## config.mk

```make
export PLATFORM = ihp-sg13g2
export DESIGN_NAME = lt_sched
export DESIGN_NICKNAME = d
export VERILOG_FILES = /design/src/rtl/lt_sched.sv
export SDC_FILE = /design/constraint.sdc
export NUM_CORES = 1
export LEC_CHECK = 0
export BUFFER_PORTS_ARGS = -buffer_cell sg13g2_buf_2
export CELL_PAD_IN_SITES_DETAIL_PLACEMENT = 0
export CELL_PAD_IN_SITES_GLOBAL_PLACEMENT = 1
export CORE_MARGIN = 35
export CORE_UTILIZATION = 43
export DETAILED_ROUTE_END_ITERATION = 8
export GPL_ROUTABILITY_DRIVEN = 0
export PLACE_DENSITY_LB_ADDON = 0.1
export SLEW_MARGIN = 20
export SYNTH_ARGS = -nofsm -noshare
export SYNTH_HDL_FRONTEND = slang
export SYNTH_SLANG_ARGS = --single-unit
```

## constraint.sdc

```tcl
create_clock -name clk_6M -period 2.8 [get_ports clk_6M]
set_clock_uncertainty 0.2 [all_clocks]
set_input_delay 0.56 -clock clk_6M [delete_from_list [all_inputs] [get_ports clk_6M]]
set_output_delay 0.56 -clock clk_6M [all_outputs]
set_load 0.01 [all_outputs]
```

## src/rtl/lt_sched.sv

```systemverilog
// lt_sched: round-robin master LT_ADDR scheduler with per-LT ACL SEQN/ARQ tracking
module lt_sched (
  input  logic       clk_6M,
  input  logic       rst,
  input  logic       enable,
  input  logic       ms_tslot_p,
  input  logic [7:0] active_mask,
  input  logic [7:0] txpend,
  input  logic [7:0] flow_go,
  input  logic       tx_done_p,
  input  logic       ckheader_endp,
  input  logic       dec_hecgood,
  input  logic       lt_addressed,
  input  logic       rx_arqn,
  input  logic       rx_slot_end_p,
  output logic [2:0] sched_lt_addr,
  output logic       sched_data,
  output logic       tx_req_p,
  output logic [7:0] txaclSEQN,
  output logic       ack_p,
  output logic [2:0] ack_lt,
  output logic       slot_miss_p,
  output logic       busy
);
  typedef enum logic [1:0] {IDLE, TX, RX, EVAL} state_t;
  state_t r_state, w_next;
  logic [2:0] r_lt, r_last, r_ack_lt, w_sel_lt, w_data_lt, w_poll_lt;
  logic       r_data, r_tx_req, r_ack, r_miss, w_has_data, w_start, w_ack;
  logic [7:0] r_seqn;
  logic [3:0] w_idx;
  // scan LTs from r_last+1 downwards in reverse so the nearest candidate in RR order wins
  always_comb begin
    w_data_lt = '0;
    w_poll_lt = '0;
    w_has_data = 1'b0;
    w_idx = '0;
    for (int k = 7; k >= 1; k--) begin
      w_idx = {1'b0, r_last} + 4'(k);
      w_idx = (w_idx > 4'd7) ? w_idx - 4'd7 : w_idx;
      if (active_mask[w_idx[2:0]]) begin
        w_poll_lt = w_idx[2:0];
        if (txpend[w_idx[2:0]] & flow_go[w_idx[2:0]]) begin
          w_data_lt = w_idx[2:0];
          w_has_data = 1'b1;
        end
      end
    end
    w_sel_lt = w_has_data ? w_data_lt : w_poll_lt;
  end
  assign w_start = (r_state == IDLE) & enable & ms_tslot_p & (|active_mask[7:1]);
  assign w_ack   = (r_state == EVAL) & enable & r_data & dec_hecgood & lt_addressed & rx_arqn;
  // state register
  always_ff @(posedge clk_6M)
    if (rst) r_state <= IDLE;
    else     r_state <= w_next;
  // next state; header check beats RX timeout, enable low always returns to IDLE
  always_comb begin
    w_next = r_state;
    case (r_state)
      IDLE:    w_next = w_start ? TX : IDLE;
      TX:      w_next = tx_done_p ? RX : TX;
      RX:      w_next = ckheader_endp ? EVAL : (rx_slot_end_p ? IDLE : RX);
      default: w_next = IDLE;
    endcase
    if (!enable) w_next = IDLE;
  end
  // selection latch, single-cycle pulses and per-LT SEQN toggling on acknowledged data
  always_ff @(posedge clk_6M)
    if (rst) begin
      r_lt     <= '0;
      r_data   <= 1'b0;
      r_last   <= 3'd7;
      r_seqn   <= 8'hff;
      r_tx_req <= 1'b0;
      r_ack    <= 1'b0;
      r_ack_lt <= '0;
      r_miss   <= 1'b0;
    end else begin
      r_tx_req <= w_start;
      r_ack    <= w_ack;
      r_miss   <= ms_tslot_p & (r_state != IDLE);
      if (w_start) begin
        r_lt   <= w_sel_lt;
        r_data <= w_has_data;
        r_last <= w_sel_lt;
      end
      if (w_ack) begin
        r_ack_lt     <= r_lt;
        r_seqn[r_lt] <= ~r_seqn[r_lt];
      end
    end
  assign sched_lt_addr = r_lt;
  assign sched_data    = r_data;
  assign tx_req_p      = r_tx_req;
  assign txaclSEQN     = r_seqn;
  assign ack_p         = r_ack;
  assign ack_lt        = r_ack_lt;
  assign slot_miss_p   = r_miss;
  assign busy          = (r_state != IDLE);
endmodule

```

Yosys cells after proc, flatten, opt, wreduce, memory -nomap -nowiden
Index checks and enable logic that the tools add are counted.
{"block": "totals", "ff_bits": 23, "in_bits": 34, "out_inout_bits": 19, "elab_cells": 160}
{"block": "classes", "addsub": 14, "order_cmp": 16, "n_eq_ne": 3, "mux": 95, "bitwise": 18, "n_reduce_logical": 5}
{"op": "2-to-1 mux 3 bit", "n": 29}
{"op": "binary-select mux 1 bit (select 3 bit)", "n": 22}
{"op": "2-to-1 mux 1 bit", "n": 38}
{"op": "less-than comparator 3 x 4 -> 1 bit (second input constant)", "n": 8}
{"op": "greater-than comparator 4 x 3 -> 1 bit (second input constant)", "n": 7}
{"op": "subtractor 3 bit (second input constant)", "n": 7}
{"op": "adder 3 x 3 -> 4 bit (second input constant)", "n": 4}
{"op": "AND 1 bit", "n": 16}
{"op": "adder 3 x 2 -> 4 bit (second input constant)", "n": 2}
{"op": "bitwise mux 8 bit", "n": 1}
{"op": "OR reduction 7 bit", "n": 1}
{"op": "2-to-1 mux 2 bit", "n": 3}
{"op": "case mux 2 bit (3 select lines)", "n": 1}
{"op": "adder 3 x 1 -> 4 bit (second input constant)", "n": 1}
{"op": "equality test 2 bit (second input constant)", "n": 2}
{"op": "demux 1 bit (select 3 bit)", "n": 1}
{"op": "greater-or-equal comparator 3 x 1 -> 1 bit (second input constant)", "n": 1}
{"op": "equality test 2 x 1 -> 1 bit (second input constant)", "n": 1}
{"op": "logical NOT 2 bit", "n": 1}
{"op": "inverter 1 bit", "n": 2}
{"op": "nonzero test 2 bit", "n": 1}
{"op": "OR reduction 2 bit", "n": 1}
{"op": "logical AND 1 bit", "n": 1}

Logic depth before layout (Yosys ltp)
Gate-level depths: netlist of the first run.
{"block": "logic_depth", "ltp_word": 21, "ltp_mapped": 14, "depth_no_buf": 9}

Worst setup path before layout of the first run
OpenSTA, ideal clock, no wires.
{"block": "synth_timing", "kind": "input to register", "start": "input port active_mask[3]", "end": "register r_last[1]", "arrival_ns": 1.817, "setup_slack_ns": 0.649, "stages": 11, "path_buffers": 2, "path_cell_list": "buf_8 -> mux2_2 -> a221oi_1 -> and4_1 -> buf_8 -> nor4_2 -> nor3_2 -> nand4_1 -> a21oi_1 -> a221oi_1 -> a22oi_1"}
{"block": "synth_via", "elab_chain_cells": 16, "word_cells_on_any_way": 50, "classes_between": "48 x mux; 1 x bitwise; 1 x reduce/logical"}
{"element": "start: declaration", "line": "7", "text": "input logic [7:0] active_mask,"}
{"element": "binary-select mux 1 bit (select 3 bit)", "line": "40", "text": "if (active_mask[w_idx[2:0]]) begin"}
{"element": "2-to-1 mux 1 bit (not written as such)", "line": "40"}
{"element": "2-to-1 mux 3 bit or 2-to-1 mux 1 bit (tied branches)", "line": "40"}
{"element": "2-to-1 mux 3 bit or 2-to-1 mux 1 bit (tied branches)", "line": "42", "text": "if (txpend[w_idx[2:0]] & flow_go[w_idx[2:0]]) begin"}
{"element": "2-to-1 mux 3 bit or 2-to-1 mux 1 bit (tied branches)", "line": "40"}
{"element": "2-to-1 mux 3 bit or 2-to-1 mux 1 bit (tied branches)", "line": "42"}
{"element": "2-to-1 mux 3 bit or 2-to-1 mux 1 bit (tied branches)", "line": "40"}
{"element": "2-to-1 mux 3 bit or 2-to-1 mux 1 bit (tied branches)", "line": "42"}
{"element": "2-to-1 mux 3 bit or 2-to-1 mux 1 bit (tied branches)", "line": "40"}
{"element": "2-to-1 mux 3 bit or 2-to-1 mux 1 bit (tied branches)", "line": "42"}
{"element": "2-to-1 mux 3 bit or 2-to-1 mux 1 bit (tied branches)", "line": "40"}
{"element": "2-to-1 mux 3 bit or 2-to-1 mux 1 bit (tied branches)", "line": "42"}
{"element": "2-to-1 mux 3 bit or 2-to-1 mux 1 bit (tied branches)", "line": "40"}
{"element": "2-to-1 mux 3 bit or 2-to-1 mux 1 bit (tied branches)", "line": "42"}
{"element": "2-to-1 mux 3 bit or 2-to-1 mux 1 bit (tied branches)", "line": "40"}
{"element": "2-to-1 mux 3 bit", "line": "48", "text": "w_sel_lt = w_has_data ? w_data_lt : w_poll_lt;"}
{"element": "end signal: assignment", "line": "85", "text": "r_last <= w_sel_lt;"}
{"element": "end: declaration", "line": "27", "text": "logic [2:0] r_lt, r_last, r_ack_lt, w_sel_lt, w_data_lt, w_poll_lt;"}
Several ways; a longest one is shown, not always the timed one. The select of a mux whose other input is x is not followed.
A chain may end at the register's enable or synchronous reset.

Final worst setup path of the first run
{"block": "layout_timing", "start": "register r_last[0]", "end": "register r_last[1]"}
{"block": "layout_via", "elab_chain_cells": 21, "word_cells_on_any_way": 113, "classes_between": "14 x add/sub; 7 x order compare; 85 x mux; 7 x bitwise"}
{"element": "adder 3 x 3 -> 4 bit", "line": "38", "text": "w_idx = {1'b0, r_last} + 4'(k);"}
{"element": "greater-than comparator 4 x 3 -> 1 bit or subtractor 3 bit (tied branches)", "line": "39", "text": "w_idx = (w_idx > 4'd7) ? w_idx - 4'd7 : w_idx;"}
{"element": "2-to-1 mux 3 bit", "line": "39"}
{"element": "binary-select mux 1 bit (select 3 bit)", "line": "42"}
{"element": "2-to-1 mux 1 bit (not written as such)", "line": "42"}
{"element": "AND 1 bit", "line": "42"}
{"element": "2-to-1 mux 3 bit or 2-to-1 mux 1 bit (tied branches)", "line": "42"}
{"element": "2-to-1 mux 3 bit or 2-to-1 mux 1 bit (tied branches)", "line": "40"}
{"element": "(+5 left out)"}
{"element": "2-to-1 mux 3 bit or 2-to-1 mux 1 bit (tied branches)", "line": "40"}
{"element": "2-to-1 mux 3 bit or 2-to-1 mux 1 bit (tied branches)", "line": "42"}
{"element": "2-to-1 mux 3 bit or 2-to-1 mux 1 bit (tied branches)", "line": "40"}
{"element": "2-to-1 mux 3 bit or 2-to-1 mux 1 bit (tied branches)", "line": "42"}
{"element": "2-to-1 mux 3 bit or 2-to-1 mux 1 bit (tied branches)", "line": "40"}
{"element": "2-to-1 mux 3 bit or 2-to-1 mux 1 bit (tied branches)", "line": "42"}
{"element": "2-to-1 mux 3 bit or 2-to-1 mux 1 bit (tied branches)", "line": "40"}
{"element": "2-to-1 mux 3 bit *", "line": "48"}
Every way passes the cells marked *; elsewhere a longest branch is shown, timed or not. The select of a mux whose other input is x is not followed.

==> results of run 1 <==
==> synthesized netlist by cell type, drive strengths merged <==
cell type,number,area [µm²]
a221oi,20,290
mux4,2,76.2
nor3,20,196
a21o,13,165
a22oi,28,304
or4,5,74.4
nand3,22,200
nor4,4,54.4
xnor2,1,14.5
nand2b,14,132
nand3b,7,88.9
inv,13,74.4
nand2,47,345
nor2b,17,158
and2,21,191
and3,2,25.4
o21ai,51,463
nor2,49,363
or2,10,92.5
mux2,19,350
and4,8,122
tiehi,1,7.26
nand4,6,65.3
dfrbpq,23,1130
a21oi,31,281
buf,52,762
or3,2,25.4
==> worst max-delay path: stages (launching register included) <==
cell	delay [ns]
dfrbpq_1	0.30
buf_1	0.21
inv_2	0.09
buf_1	0.14
buf_1	0.13
o21ai_1	0.14
nand2_1	0.11
a22oi_1	0.20
or2_2	0.16
nand4_1	0.21
a21oi_1	0.12
a221oi_1	0.13
a22oi_1	0.09
==> cell families (layout without fill, tap and decap cells) <==
| group | Yosys count | after routing |
|---|---|---|
| simple gates | 234 | 234 |
| compound gates | 143 | 143 |
| buf+inv | 65 | 133 |
| flops | 23 | 23 |
| mux | 21 | 21 |
| other cells | 1 | 23 |
| xor+xnor | 1 | 1 |
==> power by group through the flow <==
stage / combinational, mW / sequential, mW / clock [mW]
floorplan: 1.52 / 0.481 / 0
detailed placement: 1.73 / 0.506 / 0
finish: 1.79 / 0.500 / 0.135
CTS: 1.74 / 0.500 / 0.145
global route: 1.94 / 0.504 / 0.159
global placement: 1.74 / 0.506 / 0
==> layer usage <==
layer	GRT usage [%]	up-vias	wire [µm]
Metal4	0	4	686
Metal2	13.8	1730	8200
Metal5	0	-	28
Metal3	10.3	148	7750
Metal1	-	1930	-
==> worst min-delay path by stage <==
stage | cells past startpoint | slack, ns | startpoint | endpoint
after global routing | 2 | 0.13 | ack_lt[0] | ack_lt[0]
after detailed placement | 2 | 0.09 | ack_lt[1] | ack_lt[1]
after floorplan | 2 | 0.10 | ack_lt[0] | ack_lt[0]
after global placement | 2 | 0.09 | ack_lt[0] | ack_lt[0]
after CTS | 2 | 0.11 | ack_lt[1] | ack_lt[1]
final | 2 | 0.10 | ack_lt[1] | ack_lt[1]
==> layout make-up <==
cell class / instances / share of cell area, %
multi-input combinational: 399 / 63.0
inverter: 13 / 1.15
sequential: 23 / 17.4
clock buffer: 5 / 1.12
tie: 23 / 2.58
clock inverter: 1 / 0.0841
timing repair buffer: 114 / 14.6
==> sequential cells by signal, indices dropped and copies added (netlist names), 2 cells and up <==
| register | flops |
|---|---|
| r_last | 3 |
| txaclSEQN | 8 |
| ack_lt | 3 |
| r_state | 2 |
| sched_lt_addr | 3 |
==> per-stage QoR <==
stage / std cells / total power, mW
finish: 578 / 2.43
floorplan: 510 / 2.00
global placement: 572 / 2.24
CTS: 578 / 2.39
detailed placement: 572 / 2.24
global route: 578 / 2.60
==> metrics, run 1 <==
Setup crit end=r_last[1]; Synth Cell Area=about 6000 µm²; # fillers=around 900; Setup crit start=r_last[0]; Setup WS pre-CTS=~0.33 ns; global-route wire length before repair=25.4 mm; Crit path required time=between 2 and 3 ns; post-route ant nets=0; Leak=roughly 450 nW; Tmin final=about 2.4 ns; Crit Path Class=flip-flop to flip-flop; multiplexer share of the synthesized area=under 10%; die footprint=35600 µm²; DRC=0; post-synthesis area per instance=between 10 and 15 µm²; r2r endpoint=r_last[1]; Slew headroom=between 80% and 90%; largest family of logic cells by synthesized area=simple AND/OR/NAND/NOR gates; Initial Util=a little under half; R2R Setup Slk=0.44 ns; Layout area overhead=6.99%; Synth Warn #=1; setup TNS=0 ns; num ports=53; sw power=1.20 mW; Seq/Total Area, Yosys=a little under a fifth; Max Fclk=between 400 and 500 MHz; final worst slack=about 0.44 ns; fin util=about half; Post-CTS Setup Inserts=0; share of layout cells above drive strength 1=between 10% and 20%; cts hold-fix bufs=0; most frequent cells in the layout=buf_2, buf_1, o21ai_1, nor2_1, nand2_1; WHS=about 0.1 ns; register area=1130 µm²; design area=around 6500 µm²; post-synthesis cell type count=41; WL/cell=approximately 29 µm; DIE WIDTH=189 µm; WL final=~17 mm; vias=approximately 3800; synthesized instance count=about 490; peak supply drop=approximately 5000 µV; CTS tree=done; fin nets=approximately 610; port bufs=slightly above 50; Reg clk slew, reported paths=~0.04 ns; DP HPWL=roughly 14 mm; ant diodes=0; row count=30; simple-gate share of the synthesized area=35.3%; Inserted Clock Buffers=5; Worst Path Arrival=between 2 and 2.5 ns; Root Driver=buf_4; footprint of the multi-input gates=4080 µm²; number of antenna violations at the first check in global routing=0; worst-margin pin slew=around 0.43 ns; Critical Path End Type=flip-flop; FF+latch count, synth=23; tap cells=0; die height=189 µm; largest net degree at the start of global routing=9; fin. max-slew vios=0; Clock Tree Buf Depth=2; vias per inst=~6.6; Critical Path Fanout Max=8; # resized after CTS=0; H-tree levels=2; drt pass-1 iters=4; GR Overflow Total=0; FF-to-FF path depth=12; Flop pwr share=between 20% and 30%; endpoints failing hold=0; Max Cap Violations=0; Power Density=between 300 and 400 nW/µm²; Compound-Gate Fraction of Synth Area=between 20 and 25%; Logic pwr share=73.9%; Pint=around 1.2 mW; XOR/XNOR Fraction of Synth Area=less than 1%; RSZ-0062 raised after global routing=no; count of final setup violators=0; Worst setup SP type=flip-flop; TritonCTS Sinks=23; total track usage=around 5.9%; Core Area=between 10000 and 15000 µm²; status=finished clean; most common cell after layout, fill and taps aside=buf_2; pins over their fanout limit=0; clock share of power=under 10%; Cell Area, Placed=6390 µm²; later-pin clock latency in the skew report=0.19 ns; fin crit share=a little over four fifths; FF-to-FF Start=r_last[0]; DR iter-0 viols=~230; HP Class=flip-flop to flip-flop; vias in the first global route=about 3900; switch share=49.2%
(Power assumes the default switching activity.)
==> run 2, diff against run 1 <==
--- a/config.mk
+++ b/config.mk
@@ -9,7 +9,7 @@
 export CELL_PAD_IN_SITES_DETAIL_PLACEMENT = 0
 export CELL_PAD_IN_SITES_GLOBAL_PLACEMENT = 1
 export CORE_MARGIN = 35
-export CORE_UTILIZATION = 43
+export CORE_UTILIZATION = 41
 export DETAILED_ROUTE_END_ITERATION = 8
 export GPL_ROUTABILITY_DRIVEN = 0
 export PLACE_DENSITY_LB_ADDON = 0.1
==> constraint.sdc (replaced) <==
create_clock -name clk_6M -period 1.98 [get_ports clk_6M]
set_clock_uncertainty 0.2 [all_clocks]
set_input_delay 0.396 -clock clk_6M [delete_from_list [all_inputs] [get_ports clk_6M]]
set_output_delay 0.396 -clock clk_6M [all_outputs]
set_load 0.01 [all_outputs]
==> metrics, run 2 (synthesized netlist as in run 1, its figures left out) <==
Leak=approximately 410 nW; fin. max-slew vios=0; sw power=about 2 mW; Logic pwr share=about four fifths; Largest register FFs=8; pins over their fanout limit=0; crit-path max cell delay=about 0.26 ns; DP HPWL=15.6 mm; DR iter-0 viols=360; Inserted Clock Buffers=5; Crit path required time=between 1.5 and 2 ns; FF-to-FF path depth=11; die footprint=~37000 µm²; Initial Util=a little over two fifths; GR Overflow Total=0; Critical Path End Type=flip-flop; vias per inst=just under 6; # fillers=between 800 and 900; share of layout cells above drive strength 1=18.0%; switch share=between 40 and 50%; R2R Setup Slk=-0.08 ns; clock share of power=under 10%; status=finished with violations; Power Density=558 nW/µm²; HP Start=ack_lt[0]; Max Fclk=between 400 and 500 MHz; FF-to-FF Start=r_last[2]; tap cells=0; global-route wire length before repair=28.7 mm; Flop pwr share=15.6%; Tmin final=2.06 ns; Root Driver=buf_4; H-tree levels=2; Setup WS pre-CTS=-0.218 ns; row count=31; number of antenna violations at the first check in global routing=0; Max Cap Violations=0; largest net degree at the start of global routing=9; vias in the first global route=roughly 4300; r2r endpoint=r_last[1]; ant diodes=0; Crit Path Class=flip-flop to flip-flop; final worst slack=-0.0843 ns; Reg clk slew, reported paths=roughly 0.040 ns; fin nets=773; Slew headroom=89.5%; worst-margin pin slew=~0.26 ns; cts hold-fix bufs=0; most frequent cells in the layout=buf_1, buf_2, o21ai_1, nand2_1, nor2_1; num ports=53; drt pass-1 iters=4; Setup crit start=r_last[2]; Pint=around 2.5 mW; most common cell after layout, fill and taps aside=buf_1; Worst setup SP type=flip-flop; Layout area overhead=33.1%; HP Class=flip-flop to flip-flop; RSZ-0062 raised after global routing=yes; peak supply drop=between 15000 and 20000 µV; Placed Instances=about 700; later-pin clock latency in the skew report=0.19 ns; WL/cell=roughly 25 µm; cell mode on critical path=a221oi_1; Critical-path top delay cell=dfrbpq_2; DIE WIDTH=between 150 and 200 µm; CTS tree=done; DRC=0; Critical Path Fanout Max=8; port bufs=roughly 50; Clock Tree Buf Depth=2; WL final=18.8 mm; register area=about 1100 µm²; WHS=roughly 0.1 ns; post-route ant nets=0; failing checks=setup timing; fin util=56.8%; Setup crit end=r_last[1]; Post-Layout Cell Count=between 700 and 800; Core Area=approximately 14000 µm²; total track usage=under 10%; footprint of the multi-input gates=between 4000 and 5000 µm²; vias=around 4400; die height=approximately 190 µm; total power=~4.5 mW; endpoints failing hold=0; TritonCTS Sinks=23; count of final setup violators=5; Worst Path Arrival=about 1.9 ns; fin crit share=104%; CP Cell Sequence=buf_8 > buf_16 > nor2_2 > a221oi_1 > buf_1 > and4_2 > buf_8 > and4_2 > a221oi_1 > a221oi_1 > a22oi_1
[run 2: layout make-up]
cell class	count	share of cell area (%)
tie cells	23	2.07
multi-input cells	399	51.1
clock inverters	1	0.0676
flip-flops and latches	23	14.1
clock buffers	5	0.902
inverters	13	0.924
repair buffers	274	30.9
[run 2: layer usage]
| layer | wire length, µm | GRT usage, % | vias up |
|---|---|---|---|
| Metal5 | 0 | 0 | - |
| Metal4 | 751 | 0.0713 | 0 |
| Metal3 | 8570 | 11.1 | 148 |
| Metal2 | 9430 | 15.8 | 1971 |
| Metal1 | - | - | 2247 |
[run 2: worst max-delay path, delay by kind of cell, from the launching register on]
kind,cells,cell delay [ns]
compound gates,4,0.63
buf+inv,4,0.40
flops,1,0.26
simple gates,3,0.44
[run 2: worst min-delay path by stage]
stage	to	slack, ns	depth (start not counted)
after floorplan	ack_lt[0]	0.10	2
after global placement	ack_lt[0]	0.09	2
after detailed placement	ack_lt[0]	0.09	2
after CTS	ack_lt[0]	0.10	2
after global routing	ack_lt[2]	0.12	2
final	ack_lt[0]	0.10	2
[run 2: power by group through the flow]
| stage | logic (mW) | clock network [mW] | registers (mW) |
|---|---|---|---|
| after CTS | 3.33 | 0.203 | 0.703 |
| final | 3.59 | 0.195 | 0.703 |
| after global placement | 3.02 | 0 | 0.702 |
| after floorplan | 2.14 | 0 | 0.680 |
| after global routing | 3.85 | 0.224 | 0.707 |
| after detailed placement | 3.04 | 0 | 0.703 |
[run 2: timing repair]
item | in CTS | in global routing
setup endpoints to repair | 6 | 7
pin swaps | 16 | 15
setup buffers | 26 | 14
gates resized for setup | 19 | 11
[run 2: per-stage QoR]
step                cell area [µm²]  TNS [ns]
detailed placement             7530    -0.921
CTS                            7900         0
global route                   8050    -0.891
floorplan                      6210         0
global placement               7530    -0.741
finish                         8050    -0.248
==> run 3, diff against run 2 <==
==> config.mk (replaced) <==
export PLATFORM = ihp-sg13g2
export DESIGN_NAME = lt_sched
export DESIGN_NICKNAME = d
export VERILOG_FILES = /design/src/rtl/lt_sched.sv
export SDC_FILE = /design/constraint.sdc
export NUM_CORES = 1
export LEC_CHECK = 0
export BUFFER_PORTS_ARGS = -buffer_cell sg13g2_buf_2
export CORE_MARGIN = 35
export CORE_UTILIZATION = 43
export CTS_CLUSTER_DIAMETER = 30
export DETAILED_ROUTE_END_ITERATION = 8
export GPL_ROUTABILITY_DRIVEN = 0
export SLEW_MARGIN = 20
export SYNTH_ARGS = -nofsm -noshare
export SYNTH_HDL_FRONTEND = slang
export SYNTH_SLANG_ARGS = --single-unit
==> metrics, run 3 (synthesized netlist as in run 1, its figures left out) <==
port bufs=51; fin. max-slew vios=0; peak supply drop=9850 µV; Root Driver=buf_4; FF-to-FF path depth=13; DIE WIDTH=about 190 µm; Cell Area, Placed=about 7400 µm²; status=finished with violations; pins over their fanout limit=0; WL/cell=approximately 26 µm; Critical-path top delay cell=a221oi_1; ant diodes=0; total track usage=6.61%; RSZ-0062 raised after global routing=yes; tap cells=0; Crit path required time=1.85 ns; vias in the first global route=4189; CTS tree=done; Leak=approximately 380 nW; Largest register FFs=8; row count=30; endpoints failing hold=0; Crit Path Class=flip-flop to flip-flop; HP Class=flip-flop to flip-flop; share of layout cells above drive strength 1=between 10% and 20%; hold-critical path depth=2; worst-margin pin slew=roughly 0.24 ns; Layout area overhead=27.9%; largest net degree at the start of global routing=9; vias per inst=roughly 6.2; Slew headroom=around nine tenths; DR iter-0 viols=357; fin nets=approximately 750; Core Area=between 10000 and 15000 µm²; die height=approximately 190 µm; Worst Path Arrival=1.98 ns; design area=7730 µm²; # fillers=832; number of antenna violations at the first check in global routing=0; vias=between 4000 and 5000; cell mode on critical path=a221oi_1; Power Density=roughly 550 nW/µm²; CP Cell Sequence=buf_8 > buf_2 > and2_2 > a221oi_1 > a221oi_1 > buf_2 > buf_1 > buf_1 > a21o_1 > a221oi_1 > o21ai_1 > a21oi_2 > o21ai_1; Max Cap Violations=0; count of final setup violators=7; crit-path max cell delay=between 0.2 and 0.25 ns; Max Fclk=474 MHz; Clock Tree Buf Depth=2; DRC=0; Inserted Clock Buffers=5; fin util=just under 60%; Setup WS pre-CTS=-0.150 ns; Worst setup SP type=flip-flop; GR Overflow Total=0; failing checks=setup timing; later-pin clock latency in the skew report=0.20 ns; die footprint=35600 µm²; WL final=18.6 mm; Reg clk slew, reported paths=0.04 ns; TritonCTS Sinks=23; final worst slack=-0.129 ns; fin crit share=107%; Tmin final=around 2.1 ns; global-route wire length before repair=roughly 28 mm; Critical Path Fanout Max=7; most common cell after layout, fill and taps aside=buf_1; H-tree levels=2; num ports=53; DP HPWL=~15 mm; Critical Path End Type=flip-flop; post-route ant nets=0; most frequent cells in the layout=buf_1, buf_2, o21ai_1, nand2_1, nor2_1; drt pass-1 iters=4; Initial Util=between 40% and 50%
-- run 3: cell count changes in the layout (fill, tap and decap cells not counted), moves of 2 or more --
cell / previous run / this run
nor2_1: 45 / 43
buf_1: 176 / 165
nor2_2: 4 / 6
buf_8: 16 / 8
buf_16: 2 / 0
-- run 3: power by group --
group | total (mW) | internal (mW) | switching, mW
sequential | 0.697 | 0.659 | 0.0379
combinational | 3.34 | 1.52 | 1.82
clock | 0.202 | 0.0948 | 0.107
total | 4.24 | 2.27 | 1.97
-- run 3: final cells by class --
| type | instances | area (µm²) | area share [%] |
|---|---|---|---|
| clock buffers | 5 | 72.6 | 0.938 |
| clock inverters | 1 | 5.44 | 0.0704 |
| inverters | 13 | 74.4 | 0.962 |
| multi-input cells | 399 | 4140 | 53.5 |
| flip-flops and latches | 23 | 1130 | 14.6 |
| tie cells | 23 | 167 | 2.16 |
| repair buffers | 254 | 2140 | 27.7 |
-- run 3: worst max-delay path, delay by kind of cell (launching register included) --
kind / cells / cell delay (ns)
buffers and inverters: 5 / 0.46
flip-flops: 1 / 0.20
AND/OR/NAND/NOR: 1 / 0.11
AO/OA/AOI/OAI: 7 / 1.00
-- run 3: path summary, 6_finish.rpt --
kind	startpoint	endpoint	slack, ns
worst max-delay path	r_last[1]	r_last[2]	-0.13
worst min-delay path	ack_lt[0]	ack_lt[0]	0.10
worst max register to register	r_last[1]	r_last[2]	-0.13
worst min register to register	ack_lt[0]	ack_lt[0]	0.10
-- run 3: timing repair --
action,4_1_cts,5_1_grt
gates resized for setup,18,10
endpoints found under the setup margin,6,7
hold buffers,0,0
pin swaps,17,25
setup buffers,12,12
-- run 3: metrics by stage --
stage | power (mW) | std cells | TNS, ns | hold WS [ns]
2_1_floorplan | 2.82 | 510 | 0 | 0.103
3_3_place_gp | 3.58 | 689 | -0.519 | 0.0885
3_5_place_dp | 3.64 | 689 | -0.714 | 0.0913
4_1_cts | 4.03 | 706 | -0.0277 | 0.104
5_1_grt | 4.49 | 718 | -1.07 | 0.123
6_report | 4.24 | 718 | -0.581 | 0.101
-- run 3: routing by layer --
| layer | vias up | share of wire (%) | wire [µm] | GRT usage [%] |
|---|---|---|---|---|
| Metal5 | - | 0.23 | 43 | 0 |
| Metal4 | 7 | 6.4 | 1190 | 0.181 |
| Metal3 | 196 | 42 | 7870 | 10.1 |
| Metal2 | 2016 | 51 | 9480 | 16.9 |
| Metal1 | 2211 | - | - | - |
